--- src/rtl/skip_nxm.sv ---
`timescale 1ns/1ps
`default_nettype none
// ============================================================================
// Module   : skip_nxm
// Purpose  : Runtime N x M decimator for an RGB video stream (vs/hs/de + RGB).
//            Keeps one pixel of every N per line and one line of every M per
//            frame by gating de_o. Syncs and pixel data pass through with a
//            fixed one-clock latency. Configuration is sampled at frame start.
// Options  : define SKIP_NXM_PHASE_EN to add h_phase_i / v_phase_i, which
//            select the kept pixel/line inside each group (default: first).
// Revision : 1.0 - initial release
// ============================================================================
module skip_nxm #(
  parameter int DATA_W = 8,
  parameter int FACT_W = 3
) (
  input  logic              clock,
  input  logic              reset_n,
  // incoming video
  input  logic              vs_i,
  input  logic              hs_i,
  input  logic              de_i,
  input  logic [DATA_W-1:0] rgb_r_i,
  input  logic [DATA_W-1:0] rgb_g_i,
  input  logic [DATA_W-1:0] rgb_b_i,
  // configuration, sampled at frame start
  input  logic              enable_i,
  input  logic [FACT_W-1:0] h_factor_i,
  input  logic [FACT_W-1:0] v_factor_i,
`ifdef SKIP_NXM_PHASE_EN
  input  logic [FACT_W-1:0] h_phase_i,
  input  logic [FACT_W-1:0] v_phase_i,
`endif
  // outgoing video
  output logic              vs_o,
  output logic              hs_o,
  output logic              de_o,
  output logic [DATA_W-1:0] rgb_r_o,
  output logic [DATA_W-1:0] rgb_g_o,
  output logic [DATA_W-1:0] rgb_b_o
);

  localparam logic [FACT_W-1:0] CNT_ONE = FACT_W'(1);

  // one-clock delayed copies used for edge detection
  logic              vs_d0;
  logic              de_d0;

  // configuration latched at frame start
  logic              en_lat;
  logic [FACT_W-1:0] hf_lat;
  logic [FACT_W-1:0] vf_lat;

  // position counters within the current group
  logic [FACT_W-1:0] h_cnt;
  logic [FACT_W-1:0] v_cnt;

  // edge events
  logic              fs;
  logic              ls;
  logic              le;

  // configuration in force for the current input cycle
  logic              en_eff;
  logic [FACT_W-1:0] hf_eff;
  logic [FACT_W-1:0] vf_eff;
  logic [FACT_W-1:0] hp_eff;
  logic [FACT_W-1:0] vp_eff;

  // counter values applied to the current pixel, and next-state values
  logic [FACT_W-1:0] h_use;
  logic [FACT_W-1:0] v_use;
  logic [FACT_W-1:0] h_nxt;
  logic [FACT_W-1:0] v_nxt;
  logic              keep;

  assign fs = vs_i & ~vs_d0;
  assign ls = de_i & ~de_d0;
  assign le = de_d0 & ~de_i;

  // The frame-start cycle already uses the new configuration, so the live
  // inputs are selected in that cycle instead of the (still old) latches.
  assign en_eff = fs ? enable_i   : en_lat;
  assign hf_eff = fs ? h_factor_i : hf_lat;
  assign vf_eff = fs ? v_factor_i : vf_lat;

`ifdef SKIP_NXM_PHASE_EN
  logic [FACT_W-1:0] hp_lat;
  logic [FACT_W-1:0] vp_lat;
  logic [FACT_W-1:0] hp_raw;
  logic [FACT_W-1:0] vp_raw;

  assign hp_raw = fs ? h_phase_i : hp_lat;
  assign vp_raw = fs ? v_phase_i : vp_lat;
  // A phase beyond the group size selects the last member of the group.
  assign hp_eff = (hp_raw > hf_eff) ? hf_eff : hp_raw;
  assign vp_eff = (vp_raw > vf_eff) ? vf_eff : vp_raw;

  // phase registers follow the same frame-start sampling as the factors
  always_ff @(posedge clock or negedge reset_n) begin
    if (!reset_n) begin
      hp_lat <= '0;
      vp_lat <= '0;
    end else if (fs) begin
      hp_lat <= h_phase_i;
      vp_lat <= v_phase_i;
    end
  end
`else
  assign hp_eff = '0;
  assign vp_eff = '0;
`endif

  // A line start always restarts the pixel group so no partial group carries
  // over between lines; a frame start likewise restarts the line group.
  assign h_use = ls ? '0 : h_cnt;
  assign v_use = fs ? '0 : v_cnt;

  // ">=" rather than "==" keeps the counter bounded even if it ever holds a
  // value above the factor in force.
  assign h_nxt = !de_i ? h_cnt :
                 (h_use >= hf_eff) ? '0 : (h_use + CNT_ONE);
  assign v_nxt = fs ? '0 :
                 !le ? v_cnt :
                 (v_cnt >= vf_eff) ? '0 : (v_cnt + CNT_ONE);

  assign keep = ~en_eff | ((h_use == hp_eff) & (v_use == vp_eff));

  // sample configuration once per frame so mid-frame changes have no effect
  always_ff @(posedge clock or negedge reset_n) begin
    if (!reset_n) begin
      en_lat <= 1'b0;
      hf_lat <= '0;
      vf_lat <= '0;
    end else if (fs) begin
      en_lat <= enable_i;
      hf_lat <= h_factor_i;
      vf_lat <= v_factor_i;
    end
  end

  // advance the horizontal and vertical group position counters
  always_ff @(posedge clock or negedge reset_n) begin
    if (!reset_n) begin
      h_cnt <= '0;
      v_cnt <= '0;
    end else begin
      h_cnt <= h_nxt;
      v_cnt <= v_nxt;
    end
  end

  // one-clock video pipeline; only de_o is gated by the keep decision
  always_ff @(posedge clock or negedge reset_n) begin
    if (!reset_n) begin
      vs_d0   <= 1'b0;
      de_d0   <= 1'b0;
      vs_o    <= 1'b0;
      hs_o    <= 1'b0;
      de_o    <= 1'b0;
      rgb_r_o <= '0;
      rgb_g_o <= '0;
      rgb_b_o <= '0;
    end else begin
      vs_d0   <= vs_i;
      de_d0   <= de_i;
      vs_o    <= vs_i;
      hs_o    <= hs_i;
      de_o    <= de_i & keep;
      rgb_r_o <= rgb_r_i;
      rgb_g_o <= rgb_g_i;
      rgb_b_o <= rgb_b_i;
    end
  end

endmodule
`default_nettype wire

--- config.mk ---
export PLATFORM = ihp-sg13g2
export DESIGN_NAME = skip_nxm
export DESIGN_NICKNAME = d
export VERILOG_FILES = /design/src/rtl/skip_nxm.sv
export SDC_FILE = /design/constraint.sdc
export NUM_CORES = 1
export LEC_CHECK = 0
export ABC_AREA = 1
export BUFFER_PORTS_ARGS = -buffer_cell sg13g2_buf_2
export CAP_MARGIN = 20
export CORE_AREA = 25 25 101 104
export DETAILED_ROUTE_END_ITERATION = 10
export DIE_AREA = 0 0 126 129
export GPL_ROUTABILITY_DRIVEN = 0
export PLACE_DENSITY = 0.79
export SLEW_MARGIN = 20
export SYNTH_ARGS = -nofsm -noshare
export SYNTH_HDL_FRONTEND = slang
export SYNTH_SLANG_ARGS = --single-unit
--- constraint.sdc ---
create_clock -name clock -period 1.1 [get_ports clock]
set_input_delay 0.275 -clock clock [delete_from_list [all_inputs] [get_ports clock]]
set_output_delay 0.275 -clock clock [all_outputs]
set_load 0.02 [all_outputs]
==> results of run 1 <==
## how the worst max path moves through the flow
| stage | slack, ns | depth (start not counted) | from | to |
|---|---|---|---|---|
| 5_1_grt | 0.0004 | 9 | vs_d0 | h_cnt[0] |
| 3_3_place_gp | 0.05 | 9 | vs_i | h_cnt[2] |
| 3_5_place_dp | -0.005 | 9 | de_i | h_cnt[1] |
| 4_1_cts | 0.13 | 9 | vs_d0 | h_cnt[1] |
| 6_report | 0.13 | 9 | vs_d0 | h_cnt[0] |
| 2_1_floorplan | 0.17 | 6 | vs_d0 | v_cnt[2] |
## placed cells by master, fill, tap and decap left out, drive strengths merged, types with 3 or more instances in the layout
cell type	count
buf	80
dfrbpq	41
nand2	28
inv	18
nand3	11
nor2	10
a21oi	9
o21ai	3
nand2b	3
nor3	3
## cell type report
class                           instances  area, um^2
Clock buffer                            9       130.6
Inverter                               11       67.13
Multi-Input combinational cell         71       596.9
Timing Repair Buffer                   71       644.1
Sequential cell                        41        2009
Clock inverter                          7       38.10
Fill cell                             285        2212
## power by group
part           internal, mW  switching (mW)
Combinational         0.174           0.229
Sequential             2.19          0.0650
Clock                 0.319           0.324
## flip-flops by register name (all words and copies together), names as in the netlist
name / flops
rgb_r_o: 8
de_d0: 1
vs_d0: 1
hf_lat: 3
en_lat: 1
hs_o: 1
de_o: 1
v_cnt: 3
rgb_b_o: 8
h_cnt: 3
rgb_g_o: 8
vf_lat: 3
## routing by layer
layer | vias up | wire length, um | global-route usage, %
Metal5 | - | 0 | 0
Metal2 | 528 | 2594 | 12.10
Metal1 | 600 | - | -
Metal3 | 19 | 3114 | 9.153
Metal4 | 0 | 104 | 0
## kinds of logic (layout without fill, tap and decap cells)
kind of cell,after synthesis,after routing
XOR/XNOR,1,1
AO/OA/AOI/OAI,12,12
AND/OR/NAND/NOR,57,57
multiplexers,1,1
buffers and inverters,11,98
flip-flops,41,41
## worst register-to-register path, stage delays in order, from the launching register on
cell,delay [ns]
dfrbpq_1,0.22
inv_4,0.04
nand2_2,0.07
buf_8,0.10
nand2_1,0.05
nand2_1,0.07
nand2b_1,0.05
nand3_1,0.13
nand3_1,0.07
nand2_1,0.06
==> results.yml, run 1 <==
route:
  vias_per_cell: 5.462
  drc: 0
  vias: 1147
  drtIter0Drc: 75
  routed_wl_um: 5813
  drt_first_pass_iters: 4
  wl_per_cell_um: 27.68
  ant_nets: 0
global_routing:
  grt-ovfl-total: 0
  antenna_found_initial: 0
  grt_pass1_vias: 1245
  grt.total_usage_pct: 5.227
  grt_pass1_wl_um: 8697
  grt_max_degree: 9
setup_path:
  crit_buf_inv: 2
  worstReg2RegStart: "vs_d0"
  cp.arrival_ns: 1.08
  path_delay_family: "simple AND/OR/NAND/NOR gates"
  max_stage_delay_ns: 0.22
  setup.worst_path.end_class: "flop"
  crit_type: "reg -> reg"
  start_kind: "flop"
  cp_max_fo: 8
  cp_common_cell: "nand2_1"
  worstPathCellList: "inv_4 > nand2_2 > buf_8 > nand2_1 > nand2_1 > nand2b_1 > nand3_1 > nand3_1 > nand2_1"
  reg2reg_slack_ns: 0.13
  cpMaxStageDelayCell: "dfrbpq_1"
  reg2reg_to: "h_cnt[0]"
  required_ns: 1.21
  reg2reg_depth: 9
floorplan:
  floorplan.initialDensity_pct: 46.91
  row_count: 20
  core-area_um2: 5697
  taps: 0
  die-area_um2: 16250
  die_w_um: 126
  die_h_um: 129
  ios: 63
timing:
  drv_slew: 0
  fin_ws_ns: 0.1261
  rsz0062_at_grt: "no"
  hold_viol_final: 0
  worstMarginPinSlew_ns: 0.2183
  final.min_clock_period_ns: 0.9739
  clock_skew_ns: 0.003335
  slew_headroom_pct: 91.29
  finalCritPeriodShare_pct: 88.54
  fmax_mhz: 1027
  drv_fanout: 0
  finalSetupTns_ns: 0
  worst_hold_slack_ns: 0.1363
  setup_viol: 0
power:
  leakage_nw: 160.3
  peakVddDrop_mv: 6.415
  powerDensity_nw_per_um2: 945.9
  design_power_total_mw: 3.297
cells_and_area:
  stdcell_area_um2: 3485
  syn2layout_area_growth_pct: 30.41
  final_cells: 210
  drive_gt1_share_pct: 36.19
  fin_nets: 241
  num_antenna_cells: 0
  final_util_pct: 61.18
placed_design:
  dpl_cell_area_um2: 3317
  placedCellCount: 194
  dp_slack_ns: -0.005451
  io_buffers: 62
  dp.final_hpwl_um: 4863
yosys:
  synth_area_um2: 2673
  ys.flop_type: "dfrbpq_1"
  synth_fp_nets: 159
  avgSynthCellArea_um2: 21.73
  yosysMostFrequentCell: "dfrbpq_1"
  synth-simple-area-share_pct: 16.97
  synth_xor_area_share_pct: 0.5431
  yosys_warnings: 1
  synth_top_cell_by_area: "dfrbpq_1"
  synth_top_cells_by_count: "dfrbpq_1, nand2_1, nand3_1, nor2_1"
  syn-instance-count: 123
  netlist.area_leader.share_pct: 75.15
  synth.area.top_cells: "dfrbpq_1, nand2_1, nand3_1, a21oi_1, nor2_1"
  synth_comb_area_leader: "simple AND/OR/NAND/NOR gates"
  synth_compound_area_share_pct: 4.073
  muxShareOfSynthArea_pct: 0.7468
  ys_types: 16
  seq_area_frac_synth_pct: 75.15
  synth-seq-cells: 41
cts:
  cts_tree: "built"
  cts_hold_buf: 0
  post_cts_resized: 0
  cts-root-buf: "buf_4"
  clock_sink_count: 41
  clock_latency_ns: 0.22
  postCtsSetupBuffers: 0
  path_clk_slew_ns: 0.04
  clock_path_buffers: 2
  htreeDepth: 3
  numCtsBuffers: 9
hold_path:
  min_to: "rgb_g_o[1]"
  hold_class: "in -> reg"
  min-delay-start: "rgb_g_i[1]"
  holdPathStages: 1
flow_run:
  max_cap_viol_count: 0
outcome:
  outcome: "finished, final reports clean"
No activity file was read; power rests on OpenSTA's default activity.
==> run 2: changes to the inputs <==
CELL_PAD_IN_SITES_DETAIL_PLACEMENT = 1   (was not set)
CELL_PAD_IN_SITES_GLOBAL_PLACEMENT = 2   (was not set)
CORE_AREA = 25 25 156 94   (was 25 25 101 104)
DIE_AREA = 0 0 181 119   (was 0 0 126 129)
PLACE_DENSITY = not set   (was 0.79)
PLACE_DENSITY_LB_ADDON = 0.1   (was not set)
SETUP_SLACK_MARGIN = 0.3   (was not set)
==> run 2 against run 1 <==
Net effect: clock power up 5.6%; setup slack improved by 0.052 ns; global-route usage decreased by 1.0 points; largest power group unchanged; critical path depth shrank 1; first-iteration DRC count fell by 45%; power is 6.4% higher; cell area rose by 19%; combinational power increased by 33%; critical endpoint is now v_cnt[1]; largest cell class unchanged; sequential power is 2% higher; routed wire length up 12%; fmax rose by 5.7%; register-to-register slack better by 0.05 ns.
==> results.yml, run 2 (synthesis results as in run 1) <==
timing:
  slew_headroom_pct: 91.61
  finalCritPeriodShare_pct: 83.79
  rsz0062_at_grt: "yes"
  setup_viol: 0
  worstMarginPinSlew_ns: 0.2105
  clock_skew_ns: 0.005282
  final.min_clock_period_ns: 0.9217
  hold_viol_final: 0
  drv_fanout: 0
  fmax_mhz: 1085
  finalSetupTns_ns: 0
  drv_slew: 0
cts:
  cts_tree: "built"
  clock_path_buffers: 2
  clock_latency_ns: 0.23
  clock_sink_count: 41
  path_clk_slew_ns: 0.05
  cts-root-buf: "buf_4"
  htreeDepth: 3
  numCtsBuffers: 9
  cts_hold_buf: 0
route:
  routed_wl_um: 6497
  drtIter0Drc: 41
  drt_first_pass_iters: 3
  vias: 1125
  drc: 0
  ant_nets: 0
  vias_per_cell: 4.891
  wl_per_cell_um: 28.25
flow_run:
  max_cap_viol_count: 0
hold_path:
  holdPathStages: 1
  hold_class: "in -> reg"
power:
  leakage_nw: 283.1
  powerDensity_nw_per_um2: 846.2
  peakVddDrop_mv: 12.12
floorplan:
  core-area_um2: 8390
  taps: 0
  row_count: 17
  die_h_um: 119
  floorplan.initialDensity_pct: 31.86
  ios: 63
  die-area_um2: 21540
  die_w_um: 181
cells_and_area:
  drive_gt1_share_pct: 53.04
  final_cells: 230
  most-common-layout-cells: "buf_2, buf_8, dfrbpq_1, buf_1, dfrbpq_2"
  num_antenna_cells: 0
  top_regs: "rgb_b_o: 8 flops, rgb_g_o: 8 flops, rgb_r_o: 8 flops"
  final_util_pct: 49.39
  final_common_cell: "buf_2"
  syn2layout_area_growth_pct: 55.06
  fin_nets: 261
placed_design:
  io_buffers: 62
  placedCellCount: 204
  dp.final_hpwl_um: 4888
global_routing:
  grt_pass1_wl_um: 9324
  grt_max_degree: 9
  antenna_found_initial: 0
  grt_pass1_vias: 1230
  grt.total_usage_pct: 4.204
  grt-ovfl-total: 0
setup_path:
  start_kind: "flop"
  worstPathCellList: "buf_1 > nor2_2 > nand2_2 > nand3_1 > nand2_2 > nand2_2 > nand2_2 > a21oi_2"
  path_delay_family: "simple AND/OR/NAND/NOR gates"
  cp.arrival_ns: 1.03
  cpMaxStageDelayCell: "dfrbpq_2"
  setup.worst_path.end_class: "flop"
  cp_common_cell: "nand2_2"
  crit_type: "reg -> reg"
  cp.depth: 8
  crit_buf_inv: 1
  cp_max_fo: 4
  reg2reg_depth: 8
  required_ns: 1.21
  max_stage_delay_ns: 0.20
outcome:
  outcome: "finished, final reports clean"
## run 2: changes by cell type in the layout (fill, tap and decap cells not counted), moves of 6 or more
| cell | change |
|---|---|
| a21oi_2 | +6 |
| buf_1 | +14 |
| dfrbpq_1 | -19 |
| nand2_2 | +10 |
| buf_2 | -21 |
| a21oi_1 | -6 |
| dfrbpq_2 | +19 |
| nand2_1 | -10 |
| buf_8 | +26 |
## run 2: final timing paths
path	start	to	slack [ns]
max	vs_d0	v_cnt[1]	0.18
min	rgb_b_i[4]	rgb_b_o[4]	0.13
max reg2reg	vs_d0	v_cnt[1]	0.18
min reg2reg	h_cnt[2]	h_cnt[2]	0.29
max in group asynchronous	reset_n	rgb_r_o[4]	0.53
min in group asynchronous	reset_n	rgb_g_o[3]	0.28
## run 2: final cells by class
cell class | count | area, um^2
Clock inverter | 7 | 38.10
Fill cell | 542 | 4246
Multi-Input combinational cell | 71 | 680.4
Timing Repair Buffer | 91 | 1183
Inverter | 11 | 68.95
Clock buffer | 9 | 130.6
Sequential cell | 41 | 2043
## run 2: report_power, final
part	switching (mW)	internal, mW
logic	0.255	0.281
clock network	0.359	0.320
registers	0.0886	2.20
total	0.702	2.80
## run 2: per-layer routing
| layer | vias to the layer above | wire (um) | track usage, % |
|---|---|---|---|
| Metal1 | 643 | - | - |
| Metal2 | 482 | 3552 | 10.56 |
| Metal3 | 0 | 2945 | 6.733 |
| Metal4 | 0 | 0 | 0 |
| Metal5 | - | 0 | 0 |
## run 2: timing repair
item / CTS / global route
pin swaps: 10 / 12
setup buffers: 7 / 3
endpoints found under the setup margin: 12 / 35
gates resized for setup: 26 / 42
gates cloned: 0 / 0
## run 2: stage by stage
step                      area (um^2)  hold slack, ns  power [mW]  setup WS [ns]
final                            4144          0.1287       3.507         0.1783
after global routing             4144         0.08958       3.688        0.09040
after CTS                        3787          0.1172       3.436         0.1602
after detailed placement         3407          0.2856       2.688       0.008266
after global placement           3407          0.2837       2.682        0.02714
after floorplan                  2674          0.2679       2.494         0.1736
==> run 3: changes to the inputs <==
clock period = 0.9 ns   (was 1.1 ns; I/O delays follow)
==> run 3 against run 2 <==
Net effect: the run now ends with setup timing unresolved; first-iteration DRC count grew 4.9%; cell count grew 0.87%; critical path depth unchanged; global-route usage hardly changed; sequential cell count unchanged; worst hold slack worse by 0.047 ns; setup slack worse by 0.19 ns; sequential power is 22% higher; count of clock-buffer cells in the layout stayed put; register-to-register slack lost 0.19 ns.
==> results.yml, run 3 (synthesis results as in run 1) <==
cells_and_area:
  drive_gt1_share_pct: 50.86
  final_common_cell: "buf_2"
  stdcell_area_um2: 4180
  most-common-layout-cells: "buf_2, buf_8, dfrbpq_1"
  syn2layout_area_growth_pct: 56.42
  fin_nets: 263
  final_util_pct: 49.83
  final_cells: 232
  num_antenna_cells: 0
  fill_cells: 545
  top_regs: "rgb_b_o: 8 flops, rgb_g_o: 8 flops, rgb_r_o: 8 flops"
hold_path:
  hold_class: "in -> reg"
  min-delay-start: "rgb_r_i[4]"
  min_to: "rgb_r_o[4]"
  holdPathStages: 1
timing:
  fmax_mhz: 1098
  drv_fanout: 0
  finalCritPeriodShare_pct: 101.2
  hold_viol_final: 0
  clock_skew_ns: 0.006523
  drv_slew: 0
  final.min_clock_period_ns: 0.9105
  fin_ws_ns: -0.01052
  slew_headroom_pct: 92.69
  rsz0062_at_grt: "yes"
  worstMarginPinSlew_ns: 0.1832
  setup_viol: 3
route:
  metal2_length_um: 3523
  drtIter0Drc: 43
  routed_wl_um: 6457
  route.metal4.wl_um: 0
  drt_first_pass_iters: 4
  vias_per_cell: 4.953
  drc: 0
  ant_nets: 0
  vias: 1149
  wl_metal3_um: 2933
  wl_per_cell_um: 27.83
floorplan:
  die_h_um: 119
  row_count: 17
  ios: 63
  core-area_um2: 8390
  floorplan.initialDensity_pct: 31.86
  taps: 0
  die-area_um2: 21540
  die_w_um: 181
global_routing:
  grt.total_usage_pct: 4.245
  grt_pass1_wl_um: 9655
  grt_max_degree: 9
  grt-ovfl-total: 0
  antenna_found_initial: 0
  grt_pass1_vias: 1318
power:
  powerDensity_nw_per_um2: 1022
  design_power_total_mw: 4.272
  leakage_nw: 278.9
  peakVddDrop_mv: 6.964
cts:
  clock_sink_count: 41
  path_clk_slew_ns: 0.05
  cts-root-buf: "buf_4"
  htreeDepth: 3
  clock_latency_ns: 0.23
  cts_tree: "built"
  clock_path_buffers: 2
  numCtsBuffers: 9
setup_path:
  cp_max_fo: 4
  required_ns: 1.01
  setup.worst_path.end_class: "flop"
  worstReg2RegStart: "vs_d0"
  reg2reg_depth: 8
  reg2reg_to: "v_cnt[1]"
  start_kind: "flop"
  reg2reg_slack_ns: -0.01
  cp.arrival_ns: 1.02
  crit_type: "reg -> reg"
outcome:
  violations: "setup timing"
  outcome: "complete, but fails checks"
placed_design:
  placedCellCount: 213
  dp_slack_ns: -0.1652
  dp.final_hpwl_um: 4838
  io_buffers: 62
  dpl_cell_area_um2: 3495
flow_run:
  max_cap_viol_count: 0
-- run 3: cell count changes in the layout (fill, tap and decap cells not counted), sizes merged --
cell / previous run / this run
buf: 100 / 102
-- run 3: layer usage --
metal | track usage (%) | part of all wire (%) | vias to the layer above
Metal3 | 7.034 | 45 | 0
Metal2 | 10.35 | 55 | 504
Metal5 | 0 | 0 | -
Metal1 | - | - | 645
Metal4 | 0 | 0 | 0
-- run 3: stage by stage --
stage           TNS [ns]  hold WS (ns)
2_1_floorplan  -0.006342        0.2571
3_3_place_gp     -0.7912        0.2821
3_5_place_dp     -0.8914        0.2855
4_1_cts         -0.05696       0.06857
5_1_grt          -0.5133       0.04739
6_report        -0.02919       0.08131
-- run 3: area by class of cell --
cell class | count | area, um^2 | area share, %
inverters | 11 | 68.95 | 1.649
multi-input cells | 71 | 665.9 | 15.93
flip-flops and latches | 41 | 2038 | 48.74
clock inverters | 7 | 38.10 | 0.9115
repair buffers | 93 | 1239 | 29.64
clock buffers | 9 | 130.6 | 3.125
-- run 3: worst max-delay path, cell delays in order, from the launching register on --
cell      delay (ns)
dfrbpq_2        0.20
buf_2           0.08
nor2_2          0.11
nand2_2         0.08
a21oi_2         0.08
nand2_2         0.05
nand2_2         0.05
nand2_2         0.07
a21oi_2         0.06
-- run 3: what timing repair did --
item | in CTS | in global routing
pin swaps | 8 | 8
setup buffers | 2 | 1
hold buffers | 0 | 0
setup endpoints to repair | 41 | 46
gates resized for setup | 41 | 21
-- run 3: how the worst max path moves through the flow --
stage | slack, ns | to | start
final | -0.01 | v_cnt[1] | vs_d0
after global routing | -0.1 | h_cnt[0] | vs_d0
after CTS | -0.04 | h_cnt[1] | vs_d0
after detailed placement | -0.17 | h_cnt[1] | de_i
after global placement | -0.16 | h_cnt[1] | de_i
after floorplan | -0.006 | v_cnt[2] | vs_d0
-- run 3: where the power goes --
part           internal (mW)  switching (mW)  total (mW)
sequential              2.69          0.0983        2.79
clock                  0.391           0.432       0.823
combinational          0.355           0.308       0.663
